## src/rtl/mc_pkg.sv

```systemverilog
// Shared constants and state encoding for the program-memory loader slice.
package mc_pkg;

    // Default instruction word width and program memory address width.
    localparam int MC_INST_W = 12;
    localparam int MC_ADDR_W = 8;

    // Loader session states. CHECK and ERR are reachable only in the
    // checksum build; the encoding is shared so debug views stay stable.
    typedef enum logic [2:0] {
        ST_IDLE  = 3'd0,
        ST_LOAD  = 3'd1,
        ST_CHECK = 3'd2,
        ST_DONE  = 3'd3,
        ST_ERR   = 3'd4
    } state_e;

    // True in the states where a new session may be started.
    function automatic logic start_allowed(input state_e s);
        return (s == ST_IDLE) || (s == ST_DONE) || (s == ST_ERR);
    endfunction

endpackage

```

## src/rtl/pmem_load_ctrl.sv

```systemverilog
// Program memory load controller.
// Streams prog_len instruction words from a valid/ready source into program
// memory, then pulses core_clr once so the core restarts from a clean state.
// Optional build macro LOAD_CHECKSUM_EN adds a trailer word compared against
// the mod-2^INST_W sum of the loaded words (CHECK/ERR states, err flag).
//
// Handshake: a source word moves only on a rising edge where in_valid and
// in_ready are both high; in_ready depends on state only, never on in_valid,
// and in_valid may be raised or dropped freely between transfers.
module pmem_load_ctrl
    import mc_pkg::*;
#(
    parameter int INST_W = MC_INST_W,
    parameter int ADDR_W = MC_ADDR_W
) (
    input  logic              clk,
    input  logic              rst,
    input  logic              start,
    input  logic              abort,
    input  logic [ADDR_W-1:0] prog_len,
    input  logic              in_valid,
    input  logic [INST_W-1:0] in_data,
    output logic              in_ready,
    output logic              pmem_le,
    output logic [ADDR_W-1:0] pmem_addr,
    output logic [INST_W-1:0] pmem_data,
    output logic              busy,
    output logic              load_done,
    output logic              core_clr,
    output logic              err,
    output state_e            state_dbg
);

    state_e            state_q, state_d;
    logic [ADDR_W-1:0] len_q, len_d;
    logic [ADDR_W-1:0] cnt_q, cnt_d;
    logic              le_q, le_d;
    logic [ADDR_W-1:0] addr_q, addr_d;
    logic [INST_W-1:0] data_q, data_d;
    logic              clr_q, clr_d;
`ifdef LOAD_CHECKSUM_EN
    logic [INST_W-1:0] sum_q, sum_d;
`endif

    logic start_ok;
    logic xfer;
    logic last_word;

    // A start is honoured only outside an active session.
    assign start_ok  = start && start_allowed(state_q);
    assign in_ready  = (state_q == ST_LOAD) || (state_q == ST_CHECK);
    assign xfer      = in_valid && in_ready;
    assign last_word = (cnt_q == (len_q - ADDR_W'(1)));

    // State and datapath registers; reset discards any partial session.
    always_ff @(posedge clk or posedge rst) begin
        if (rst) begin
            state_q <= ST_IDLE;
            len_q   <= '0;
            cnt_q   <= '0;
            le_q    <= 1'b0;
            addr_q  <= '0;
            data_q  <= '0;
            clr_q   <= 1'b0;
`ifdef LOAD_CHECKSUM_EN
            sum_q   <= '0;
`endif
        end else begin
            state_q <= state_d;
            len_q   <= len_d;
            cnt_q   <= cnt_d;
            le_q    <= le_d;
            addr_q  <= addr_d;
            data_q  <= data_d;
            clr_q   <= clr_d;
`ifdef LOAD_CHECKSUM_EN
            sum_q   <= sum_d;
`endif
        end
    end

    // Next-state, write-port and core-clear decisions.
    always_comb begin
        state_d = state_q;
        len_d   = len_q;
        cnt_d   = cnt_q;
        le_d    = 1'b0;
        addr_d  = addr_q;
        data_d  = data_q;
        clr_d   = 1'b0;
`ifdef LOAD_CHECKSUM_EN
        sum_d   = sum_q;
`endif

        case (state_q)
            ST_IDLE, ST_DONE, ST_ERR: begin
                // abort is meaningless here and deliberately not looked at.
                if (start_ok) begin
                    if (prog_len == '0) begin
                        // Empty program: nothing to load, restart the core.
                        state_d = ST_DONE;
                        clr_d   = 1'b1;
                    end else begin
                        state_d = ST_LOAD;
                        len_d   = prog_len;
                        cnt_d   = '0;
`ifdef LOAD_CHECKSUM_EN
                        sum_d   = '0;
`endif
                    end
                end
            end

            ST_LOAD: begin
                // abort wins over a word arriving in the same cycle.
                if (abort) begin
                    state_d = ST_IDLE;
                end else if (xfer) begin
                    le_d   = 1'b1;
                    addr_d = cnt_q;
                    data_d = in_data;
                    cnt_d  = cnt_q + ADDR_W'(1);
`ifdef LOAD_CHECKSUM_EN
                    sum_d  = sum_q + in_data;
`endif
                    if (last_word) begin
`ifdef LOAD_CHECKSUM_EN
                        state_d = ST_CHECK;
`else
                        state_d = ST_DONE;
                        clr_d   = 1'b1;
`endif
                    end
                end
            end

`ifdef LOAD_CHECKSUM_EN
            ST_CHECK: begin
                // The trailer is compared, never written to program memory.
                if (abort) begin
                    state_d = ST_IDLE;
                end else if (xfer) begin
                    if (in_data == sum_q) begin
                        state_d = ST_DONE;
                        clr_d   = 1'b1;
                    end else begin
                        state_d = ST_ERR;
                    end
                end
            end
`endif

            default: begin
                state_d = ST_IDLE;
            end
        endcase
    end

    assign pmem_le   = le_q;
    assign pmem_addr = addr_q;
    assign pmem_data = data_q;
    assign busy      = in_ready;
    assign load_done = (state_q == ST_DONE);
    assign core_clr  = clr_q;
    assign state_dbg = state_q;
`ifdef LOAD_CHECKSUM_EN
    assign err       = (state_q == ST_ERR);
`else
    assign err       = 1'b0;
`endif

endmodule

```

## config.mk

```make
export PLATFORM = asap7
export DESIGN_NAME = pmem_load_ctrl
export DESIGN_NICKNAME = d
export VERILOG_FILES = /design/src/rtl/mc_pkg.sv /design/src/rtl/pmem_load_ctrl.sv
export SDC_FILE = /design/constraint.sdc
export NUM_CORES = 1
export LEC_CHECK = 0
export BUFFER_PORTS_ARGS = -buffer_cell BUFx2_ASAP7_75t_R
export CORE_ASPECT_RATIO = 0.5
export CORE_MARGIN = 0.5
export CORE_UTILIZATION = 55
export CORNER = TC
export DETAILED_ROUTE_END_ITERATION = 10
export GPL_TIMING_DRIVEN = 1
export PLACE_DENSITY = 0.82
export SYNTH_ARGS = -nofsm -noshare
export SYNTH_HDL_FRONTEND = slang
export SYNTH_SLANG_ARGS = --single-unit
```

## constraint.sdc

```tcl
# times in ps, capacitances in fF
create_clock -name clk -period 300 [get_ports clk]
set_input_delay 45 -clock clk [delete_from_list [all_inputs] [get_ports clk]]
set_output_delay 45 -clock clk [all_outputs]
set_load 2 [all_outputs]
```

==> results of run 1 <==
cell type report:
| class | count | area, sq um | share of cell area (%) |
|---|---|---|---|
| inverters | 38 | 1.69 | 4.45 |
| repair buffers | 60 | 4.51 | 11.9 |
| well taps | 38 | 1.11 | 2.92 |
| clock inverters | 1 | 0.0875 | 0.230 |
| tie cells | 42 | 1.84 | 4.83 |
| flip-flops and latches | 40 | 15.2 | 39.9 |
| clock buffers | 6 | 0.569 | 1.50 |
| multi-input cells | 123 | 13.0 | 34.3 |
layout by cell type (no fill, tap or decap), drive strengths merged:
cell type / n
BUF: 66
DFFASRHQN: 40
TIEHI: 40
INV: 39
OA21: 28
NAND2: 18
OR2: 14
AO21: 8
XNOR2: 8
AND3: 8
NOR2: 8
XOR2: 4
AOI21: 4
OR4: 3
OAI21: 3
AO22: 3
OR5: 2
AND5: 2
AND2: 2
AND4: 2
OR3: 2
OA211: 2
TIELO: 2
OA31: 1
AO211: 1
final timing paths:
| check | to | start | cells after the start |
|---|---|---|---|
| min in group asynchronous | pmem_data[3] | rst | 3 |
| max in group asynchronous | pmem_addr[3] | rst | 3 |
| hold / removal | len_q[0] | prog_len[0] | 2 |
| hold reg to reg | pmem_data[3] | pmem_data[3] | 2 |
| setup reg to reg | cnt_q[5] | state_dbg[1] | 5 |
| setup / recovery | cnt_q[5] | state_dbg[1] | 5 |
state kept, by name, summed over array words and instances (netlist names):
| name | count |
|---|---|
| core_clr | 1 |
| state_dbg | 2 |
| pmem_addr | 8 |
| cnt_q | 8 |
| pmem_le | 1 |
| pmem_data | 12 |
| len_q | 8 |
through the flow:
step / total power [mW] / worst slack (ps) / cell area (sq um)
CTS: 0.486 / 29.4 / 38.0
global route: 0.501 / 22.7 / 38.0
floorplan: 0.354 / 10.1 / 32.5
finish: 0.483 / 26.9 / 38.0
detailed placement: 0.404 / 32.9 / 37.3
global placement: 0.400 / 36.2 / 37.3
power breakdown:
part           switching [mW]  internal (mW)  leakage [nW]
Combinational          0.0918          0.102          18.6
Sequential             0.0225          0.183          6.96
Clock                  0.0509         0.0326         0.750
Total                   0.165          0.318          26.4
metal layers:
| layer | share of wire [%] | routed length [um] |
|---|---|---|
| M5 | 4.2 | 22 |
| M7 | 0 | 0 |
| M3 | 48 | 247 |
| M4 | 11 | 56 |
| M2 | 37 | 191 |
| M6 | 0 | 0 |
cells by family after synthesis:
| kind of cell | count (synthesis) | share of synthesized area, % |
|---|---|---|
| other cells | 2 | 0.285 |
| compound gates | 50 | 17.7 |
| xor+xnor | 12 | 6.26 |
| buf+inv | 48 | 7.97 |
| flops | 40 | 49.3 |
| simple gates | 61 | 18.4 |
critical path: stages (launching register included):
cell and delay (ps):
DFFASRHQNx1 77, XOR2x2 54, OA31x2 38, OA211x2 36, AO21x1 21, AND3x2 27
==> flow_metrics.env, run 1 <==
export IMPL_grt_max_degree=41
export IMPL_cts_setup_buffers=0
export IMPL_r2r_setup_slack_ps=27
export IMPL_skew_ps=5.48
export IMPL_outcome="finished clean"
export IMPL_m2_usage_pct=21.2
export IMPL_rows=19
export IMPL_finalMaxSlewViolations=0
export IMPL_critPathMaxFanout=6
export IMPL_core_sq_um=54.0
export IMPL_required_ps=336
export IMPL_max_clock_freq_mhz=3660
export IMPL_finalNetCount=335
export IMPL_fin_cells=348
export IMPL_drv_cap=0
export IMPL_hold_viol_final=0
export IMPL_syn_inst=213
export IMPL_io_pin_count=54
export IMPL_die_width_um=11.6
export IMPL_post_drt_wl_per_cell_um=1.49
export IMPL_via_per_inst=6.11
export IMPL_clock_sinks=40
export IMPL_syn_area_per_cell_sq_um=0.144
export IMPL_whs_ps=7.63
export IMPL_grt_util_m3_pct=18.9
export IMPL_yosysSeqAreaShare_pct=49.3
export IMPL_clk_pin_slew_worst_paths_ps=36
export IMPL_syn2layout_area_growth_pct=23.6
export IMPL_critical_path_class="reg2reg"
export IMPL_drtIter0Drc=30
export IMPL_drive_above_1_share_pct=42.6
export IMPL_fin_tns_setup_ps=0
export IMPL_synth_seq_cells=40
export IMPL_dieArea_sq_um=72.7
export IMPL_synth_most_common_cell="DFFASRHQNx1"
export IMPL_synthFlopType="DFFASRHQNx1"
export IMPL_cts_tree="built"
export IMPL_placement_io_buffers=51
export IMPL_overflow=0
export IMPL_cts_max_level=2
export IMPL_drcViolationCount=0
export IMPL_critical_path_arrival_ps=309
export IMPL_max_slew_margin_rel_pct=61.8
export IMPL_syn_area_sq_um=30.7
export IMPL_ys_warn_count=1
export IMPL_synth_top_area_share_pct=49.3
export IMPL_yosys_area_top_type="DFFASRHQNx1"
export IMPL_root_buffer="BUFx2"
export IMPL_grt_busiest_layer="M2"
export IMPL_wirelength_um=518
export IMPL_cts_buffers_inserted=5
export IMPL_grt_pass1_vias=2086
export IMPL_finalCriticalPeriod_ps=273
export IMPL_ant_nets=0
export IMPL_dp_cells=341
export IMPL_ctsResizeCount=0
export IMPL_p_per_area_nw_per_um2=12700
export IMPL_setup_viol=0
export IMPL_grt_pass1_wl_um=900
export IMPL_m4_usage_pct=3.17
export IMPL_routabilityCongestion=0.514
export IMPL_worstSkewPairLatency_ps=54
export IMPL_ctsLongestPathBuffers=2
export IMPL_fill_cells=317
export IMPL_finalCritPeriodShare_pct=91.0
export IMPL_min_path_type="in2reg"
export IMPL_start_kind="flip-flop"
export IMPL_end_kind="flip-flop"
export IMPL_worst_pin_slew_ps=122
export IMPL_synth_commonest_cells="40 x DFFASRHQNx1, 36 x INVx1, 28 x OA21x2"
export IMPL_synth_cell_types=30
export IMPL_track_usage_pct=9.50
export IMPL_die_h_um=6.29
export IMPL_synth_area_top_cells="DFFASRHQNx1 49%, OA21x2 9.3%, INVx1 5.1%, NAND2x1 4.8%, XNOR2x2 4.2%"
export IMPL_drt_pass1_iter_count=2
export IMPL_dp_hpwl_um=398
export IMPL_num_vias=2126
export IMPL_ir_drop_mv=6.88
export IMPL_start_util_pct=56.9
export IMPL_diodes=0
export IMPL_async_flop_share_pct=100
export IMPL_fin_util_pct=70.3
export IMPL_p_leak_nw=26.4
export IMPL_postCtsHoldBufs=0
export IMPL_rsz0062_at_grt="no"
Power figures use the tool's default switching activity.
==> run 2: changes to the inputs <==
--- a/config.mk
+++ b/config.mk
@@ -8,11 +8,12 @@
 export BUFFER_PORTS_ARGS = -buffer_cell BUFx2_ASAP7_75t_R
 export CORE_ASPECT_RATIO = 0.5
 export CORE_MARGIN = 0.5
-export CORE_UTILIZATION = 55
+export CORE_UTILIZATION = 59
 export CORNER = TC
 export DETAILED_ROUTE_END_ITERATION = 10
 export GPL_TIMING_DRIVEN = 1
-export PLACE_DENSITY = 0.82
+export PLACE_DENSITY = 0.87
+export SKIP_LAST_GASP = 1
 export SYNTH_ARGS = -nofsm -noshare
 export SYNTH_HDL_FRONTEND = slang
 export SYNTH_SLANG_ARGS = --single-unit
==> constraint.sdc (replaced) <==
# times in ps, capacitances in fF
create_clock -name clk -period 340 [get_ports clk]
set_input_delay 51 -clock clk [delete_from_list [all_inputs] [get_ports clk]]
set_output_delay 51 -clock clk [all_outputs]
set_load 2 [all_outputs]
==> flow_metrics.env, run 2 (synthesized netlist as in run 1, its figures left out) <==
export IMPL_critPathMaxFanout=6
export IMPL_end_kind="flip-flop"
export IMPL_p_leak_nw=25.6
export IMPL_dp_hpwl_um=410
export IMPL_ctsResizeCount=0
export IMPL_max_clock_freq_mhz=3480
export IMPL_cts_buffers_inserted=5
export IMPL_track_usage_pct=10.5
export IMPL_layout_commonest_cell="BUFx2"
export IMPL_setup_viol=0
export IMPL_placement_io_buffers=51
export IMPL_critical_path_arrival_ps=326
export IMPL_clk_pin_slew_worst_paths_ps=39
export IMPL_die_width_um=11.2
export IMPL_max_slew_margin_rel_pct=62.6
export IMPL_fin_ws_ps=52.4
export IMPL_largest_reg_flops=12
export IMPL_drv_cap=0
export IMPL_path_cells="XOR2x2, OA31x2, OA211x2, AO21x1, AND3x2"
export IMPL_most_common_layout_cells="56 x BUFx2, 40 x DFFASRHQNx1, 40 x TIEHIx1, 36 x INVx1, 28 x OA21x2"
export IMPL_rsz0062_at_grt="no"
export IMPL_finalMaxSlewViolations=0
export IMPL_worstSkewPairLatency_ps=55
export IMPL_power_mw=0.424
export IMPL_io_pin_count=54
export IMPL_syn2layout_area_growth_pct=22.2
export IMPL_root_buffer="BUFx2"
export IMPL_ctsLongestPathBuffers=2
export IMPL_whs_path_depth=2
export IMPL_wirelength_um=527
export IMPL_grt_pass1_vias=2071
export IMPL_worst_pin_slew_ps=120
export IMPL_finalNetCount=330
export IMPL_cts_setup_buffers=0
export IMPL_clock_sinks=40
export IMPL_start_kind="flip-flop"
export IMPL_rr_worst_depth=5
export IMPL_hold_viol_final=0
export IMPL_postCtsHoldBufs=0
export IMPL_p_per_area_nw_per_um2=11300
export IMPL_start_util_pct=62.3
export IMPL_required_ps=378
export IMPL_num_vias=2127
export IMPL_crit_cells=5
export IMPL_overflow=0
export IMPL_finalCriticalPeriod_ps=288
export IMPL_outcome="finished clean"
export IMPL_cts_tree="built"
export IMPL_cts_max_level=2
export IMPL_finalCritPeriodShare_pct=84.6
export IMPL_critPathBufInv=0
export IMPL_routabilityCongestion=0.539
export IMPL_drtIter0Drc=79
export IMPL_grt_pass1_wl_um=884
export IMPL_skew_ps=5.43
export IMPL_ir_drop_mv=5.85
export IMPL_critical_path_class="reg2reg"
export IMPL_cp_slowest_cell="DFFASRHQNx1"
export IMPL_min_path_type="in2reg"
export IMPL_drive_above_1_share_pct=41.8
export IMPL_place_ws_ps=58.7
export IMPL_drcViolationCount=0
export IMPL_post_drt_wl_per_cell_um=1.54
export IMPL_dieArea_sq_um=68.4
export IMPL_grt_max_degree=41
export IMPL_fin_util_pct=76.1
export IMPL_core_sq_um=49.3
export IMPL_drt_pass1_iter_count=4
export IMPL_rows=18
export IMPL_fin_tns_setup_ps=0
export IMPL_critical_path_max_stage_delay_ps=87
export IMPL_via_per_inst=6.22
export IMPL_die_h_um=6.10
export IMPL_path_delay_family="compound AO/OA/AOI/OAI gates"
export IMPL_ant_nets=0
export IMPL_diodes=0
run 2: changes by cell type in the layout (fill, tap and decap cells not counted), sizes merged:
cell and delta:
BUF -5, INV +1
run 2: per-layer routing:
layer	routed length, um	up-vias	global-route usage [%]
M1	-	819	-
M2	188	1131	22.3
M3	257	143	22.1
M4	58	34	2.98
M5	23	0	4.10
M6	0	0	0
M7	0	-	0
run 2: cell type report:
type	instances	area, sq um
fill	252	11.8
multi-input combinational	123	13.0
inverter	38	1.69
clock inverter	2	0.175
tap	36	1.05
tie	42	1.84
sequential	40	15.2
timing repair buffer	55	4.07
clock buffer	6	0.539
run 2: final timing paths:
path	from	end	slack, ps
hold / removal	prog_len[5]	len_q[5]	11
setup / recovery	state_dbg[1]	cnt_q[5]	52
max in group asynchronous	rst	state_dbg[1]	275
min in group asynchronous	rst	pmem_data[3]	28
hold reg to reg	pmem_data[5]	pmem_data[5]	69
setup reg to reg	state_dbg[1]	cnt_q[5]	52
run 2: power by group:
part           total, mW  leakage [nW]  internal, mW  switching (mW)
sequential         0.187          6.96         0.161          0.0257
combinational      0.161          17.8        0.0858          0.0752
clock             0.0761         0.784        0.0280          0.0482
total              0.424          25.6         0.275           0.149
run 2: worst register-to-register path, stage by stage (launching register included):
cell and delay, ps:
DFFASRHQNx1 87, XOR2x2 58, OA31x2 39, OA211x2 37, AO21x1 22, AND3x2 28
run 2: per-stage QoR:
stage / instances / hold slack (ps) / area, sq um
final: 342 / 11.1 / 37.6
after global routing: 342 / 7.32 / 37.6
after CTS: 342 / 10.8 / 37.6
after detailed placement: 334 / 71.7 / 36.8
after global placement: 334 / 71.6 / 36.8
after floorplan: 253 / 59.8 / 32.5
==> run 3: changes to the inputs <==
--- a/config.mk
+++ b/config.mk
@@ -8,11 +8,11 @@
 export BUFFER_PORTS_ARGS = -buffer_cell BUFx2_ASAP7_75t_R
 export CORE_ASPECT_RATIO = 0.5
 export CORE_MARGIN = 0.5
-export CORE_UTILIZATION = 59
+export CORE_UTILIZATION = 49
 export CORNER = TC
 export DETAILED_ROUTE_END_ITERATION = 10
 export GPL_TIMING_DRIVEN = 1
-export PLACE_DENSITY = 0.87
+export PLACE_DENSITY = 0.77
 export SKIP_LAST_GASP = 1
 export SYNTH_ARGS = -nofsm -noshare
 export SYNTH_HDL_FRONTEND = slang
==> constraint.sdc (replaced) <==
# times in ps, capacitances in fF
create_clock -name clk -period 257 [get_ports clk]
set_input_delay 38.55 -clock clk [delete_from_list [all_inputs] [get_ports clk]]
set_output_delay 38.55 -clock clk [all_outputs]
set_load 2 [all_outputs]
==> flow_metrics.env, run 3 (synthesized netlist as in run 1, its figures left out) <==
export IMPL_outcome="finished, violations left"
export IMPL_failed_checks="negative setup slack"
export IMPL_critical_path_max_stage_delay_ps=75
export IMPL_grt_pass1_wl_um=937
export IMPL_p_switching_mw=0.203
export IMPL_ant_nets=0
export IMPL_clk_pin_slew_worst_paths_ps=25
export IMPL_grt_pass1_vias=2150
export IMPL_routabilityCongestion=0.523
export IMPL_finalCritPeriodShare_pct=102
export IMPL_clkPwrFrac_pct=19.5
export IMPL_die_width_um=12.2
export IMPL_overflow=0
export IMPL_cts_tree="built"
export IMPL_rsz0062_at_grt="yes"
export IMPL_fin_ws_ps=-5.89
export IMPL_num_vias=2228
export IMPL_layout_commonest_cell="BUFx2"
export IMPL_largest_reg_flops=12
export IMPL_core_sq_um=60.1
export IMPL_critical_path_arrival_ps=304
export IMPL_io_pin_count=54
export IMPL_skew_ps=3.04
export IMPL_root_buffer="BUFx4"
export IMPL_post_drt_wl_per_cell_um=1.52
export IMPL_fin_cells=369
export IMPL_cts_max_level=2
export IMPL_drv_cap=0
export IMPL_drive_above_1_share_pct=45.9
export IMPL_clock_sinks=40
export IMPL_fin_util_pct=66.7
export IMPL_p_comb_share_pct=40.9
export IMPL_required_ps=298
export IMPL_start_util_pct=51.2
export IMPL_start_kind="flip-flop"
export IMPL_seqPwrFrac_pct=39.6
export IMPL_most_common_layout_cells="50 x BUFx2, 40 x DFFASRHQNx1, 40 x TIEHIx1, 36 x INVx1, 28 x OA21x2"
export IMPL_finalMaxSlewViolations=0
export IMPL_track_usage_pct=9.30
export IMPL_min_path_type="in2reg"
export IMPL_max_clock_freq_mhz=3800
export IMPL_max_slew_margin_rel_pct=61.9
export IMPL_cts_buffers_inserted=5
export IMPL_wirelength_um=561
export IMPL_finalCriticalPeriod_ps=263
export IMPL_dr_wl_m4_um=48
export IMPL_grt_max_degree=41
export IMPL_dieArea_sq_um=80.5
export IMPL_cp_slowest_cell="DFFASRHQNx1"
export IMPL_critical_path_class="reg2reg"
export IMPL_wl_m3_um=268
export IMPL_end_kind="flip-flop"
export IMPL_rows=20
export IMPL_dp_cells=357
export IMPL_ctsLongestPathBuffers=2
export IMPL_power_mw=0.603
export IMPL_placement_io_buffers=51
export IMPL_dp_hpwl_um=432
export IMPL_p_sw_share_pct=33.6
export IMPL_finalNetCount=353
export IMPL_via_per_inst=6.04
export IMPL_wl_m2_um=224
export IMPL_p_leak_nw=29.6
export IMPL_setup_viol=4
export IMPL_path_cells="XOR2x2, OA31x2, OA211x2, XNOR2x2, AND2x2"
export IMPL_hold_viol_final=0
export IMPL_critPathMaxFanout=5
export IMPL_fill_cells=343
export IMPL_drtIter0Drc=93
export IMPL_worst_pin_slew_ps=122
export IMPL_die_h_um=6.60
export IMPL_worstSkewPairLatency_ps=56
export IMPL_drcViolationCount=0
export IMPL_p_per_area_nw_per_um2=15000
export IMPL_drt_pass1_iter_count=2
export IMPL_p_int_mw=0.400
export IMPL_ir_drop_mv=8.08
export IMPL_diodes=0
export IMPL_syn2layout_area_growth_pct=30.3
[run 3: cell count changes in the layout (fill, tap and decap cells not counted), sizes merged]
cell  delta
BUF     +23
[run 3: stage by stage]
stage / setup TNS (ps) / area, sq um / setup slack (ps) / hold slack [ps]
after floorplan: -180 / 32.6 / -23.1 / 47.3
after global placement: -37.0 / 38.7 / -7.39 / 65.7
after detailed placement: -139 / 38.7 / -12.7 / 66.1
after CTS: -20.2 / 39.8 / -6.48 / 1.20
after global routing: -40.9 / 40.1 / -9.32 / 0.129
final: -20.2 / 40.1 / -5.89 / 1.29
[run 3: what timing repair did]
action	in CTS	in global routing
pin swaps	2	5
gates resized for setup	2	4
setup endpoints to repair	32	31
setup buffers	2	1
hold buffers	0	1
hold endpoints to repair	0	1
[run 3: worst max-delay path, delay by kind of cell (launching register included)]
kind / cells / cell delay [ps]
AOI/OAI and AO/OA: 2 / 75
xor gates and xnor gates: 2 / 77
DFF: 1 / 75
and+or+nand+nor: 1 / 19
[run 3: power by group through the flow]
stage | Sequential, mW | Combinational, mW | Clock [mW]
3_5_place_dp | 0.243 | 0.244 | 0
2_1_floorplan | 0.243 | 0.170 | 0
4_1_cts | 0.239 | 0.246 | 0.118
3_3_place_gp | 0.243 | 0.240 | 0
6_report | 0.239 | 0.246 | 0.117
5_1_grt | 0.241 | 0.258 | 0.125
[run 3: final cells by class]
type / instances / area, sq um / area share [%]
Tie cell: 42 / 1.84 / 4.59
Timing Repair Buffer: 78 / 6.30 / 15.7
Inverter: 38 / 1.69 / 4.22
Multi-Input combinational cell: 123 / 13.0 / 32.5
Sequential cell: 40 / 15.2 / 37.9
Tap cell: 40 / 1.17 / 2.91
Clock buffer: 6 / 0.685 / 1.71
Clock inverter: 2 / 0.175 / 0.437
[run 3: worst paths after layout]
kind                                   start      endpoint  slack, ps  cells after the start
worst max-delay path            state_dbg[1]      cnt_q[3]         -6                      5
worst min-delay path             prog_len[1]      len_q[1]          1                      2
worst max register to register  state_dbg[1]      cnt_q[3]         -6                      5
worst min register to register  pmem_data[2]  pmem_data[2]         71                      2
max in group asynchronous                rst      len_q[6]        206                      3
min in group asynchronous                rst  pmem_data[5]         16                      3
[run 3: metal layers]
metal,vias to the layer above,part of all wire (%),global-route usage [%]
M5,0,3.6,2.97
M6,0,0,0
M2,1191,40,21.1
M1,865,-,-
M7,-,0,0
M4,30,8.6,2.91
M3,142,48,18.9
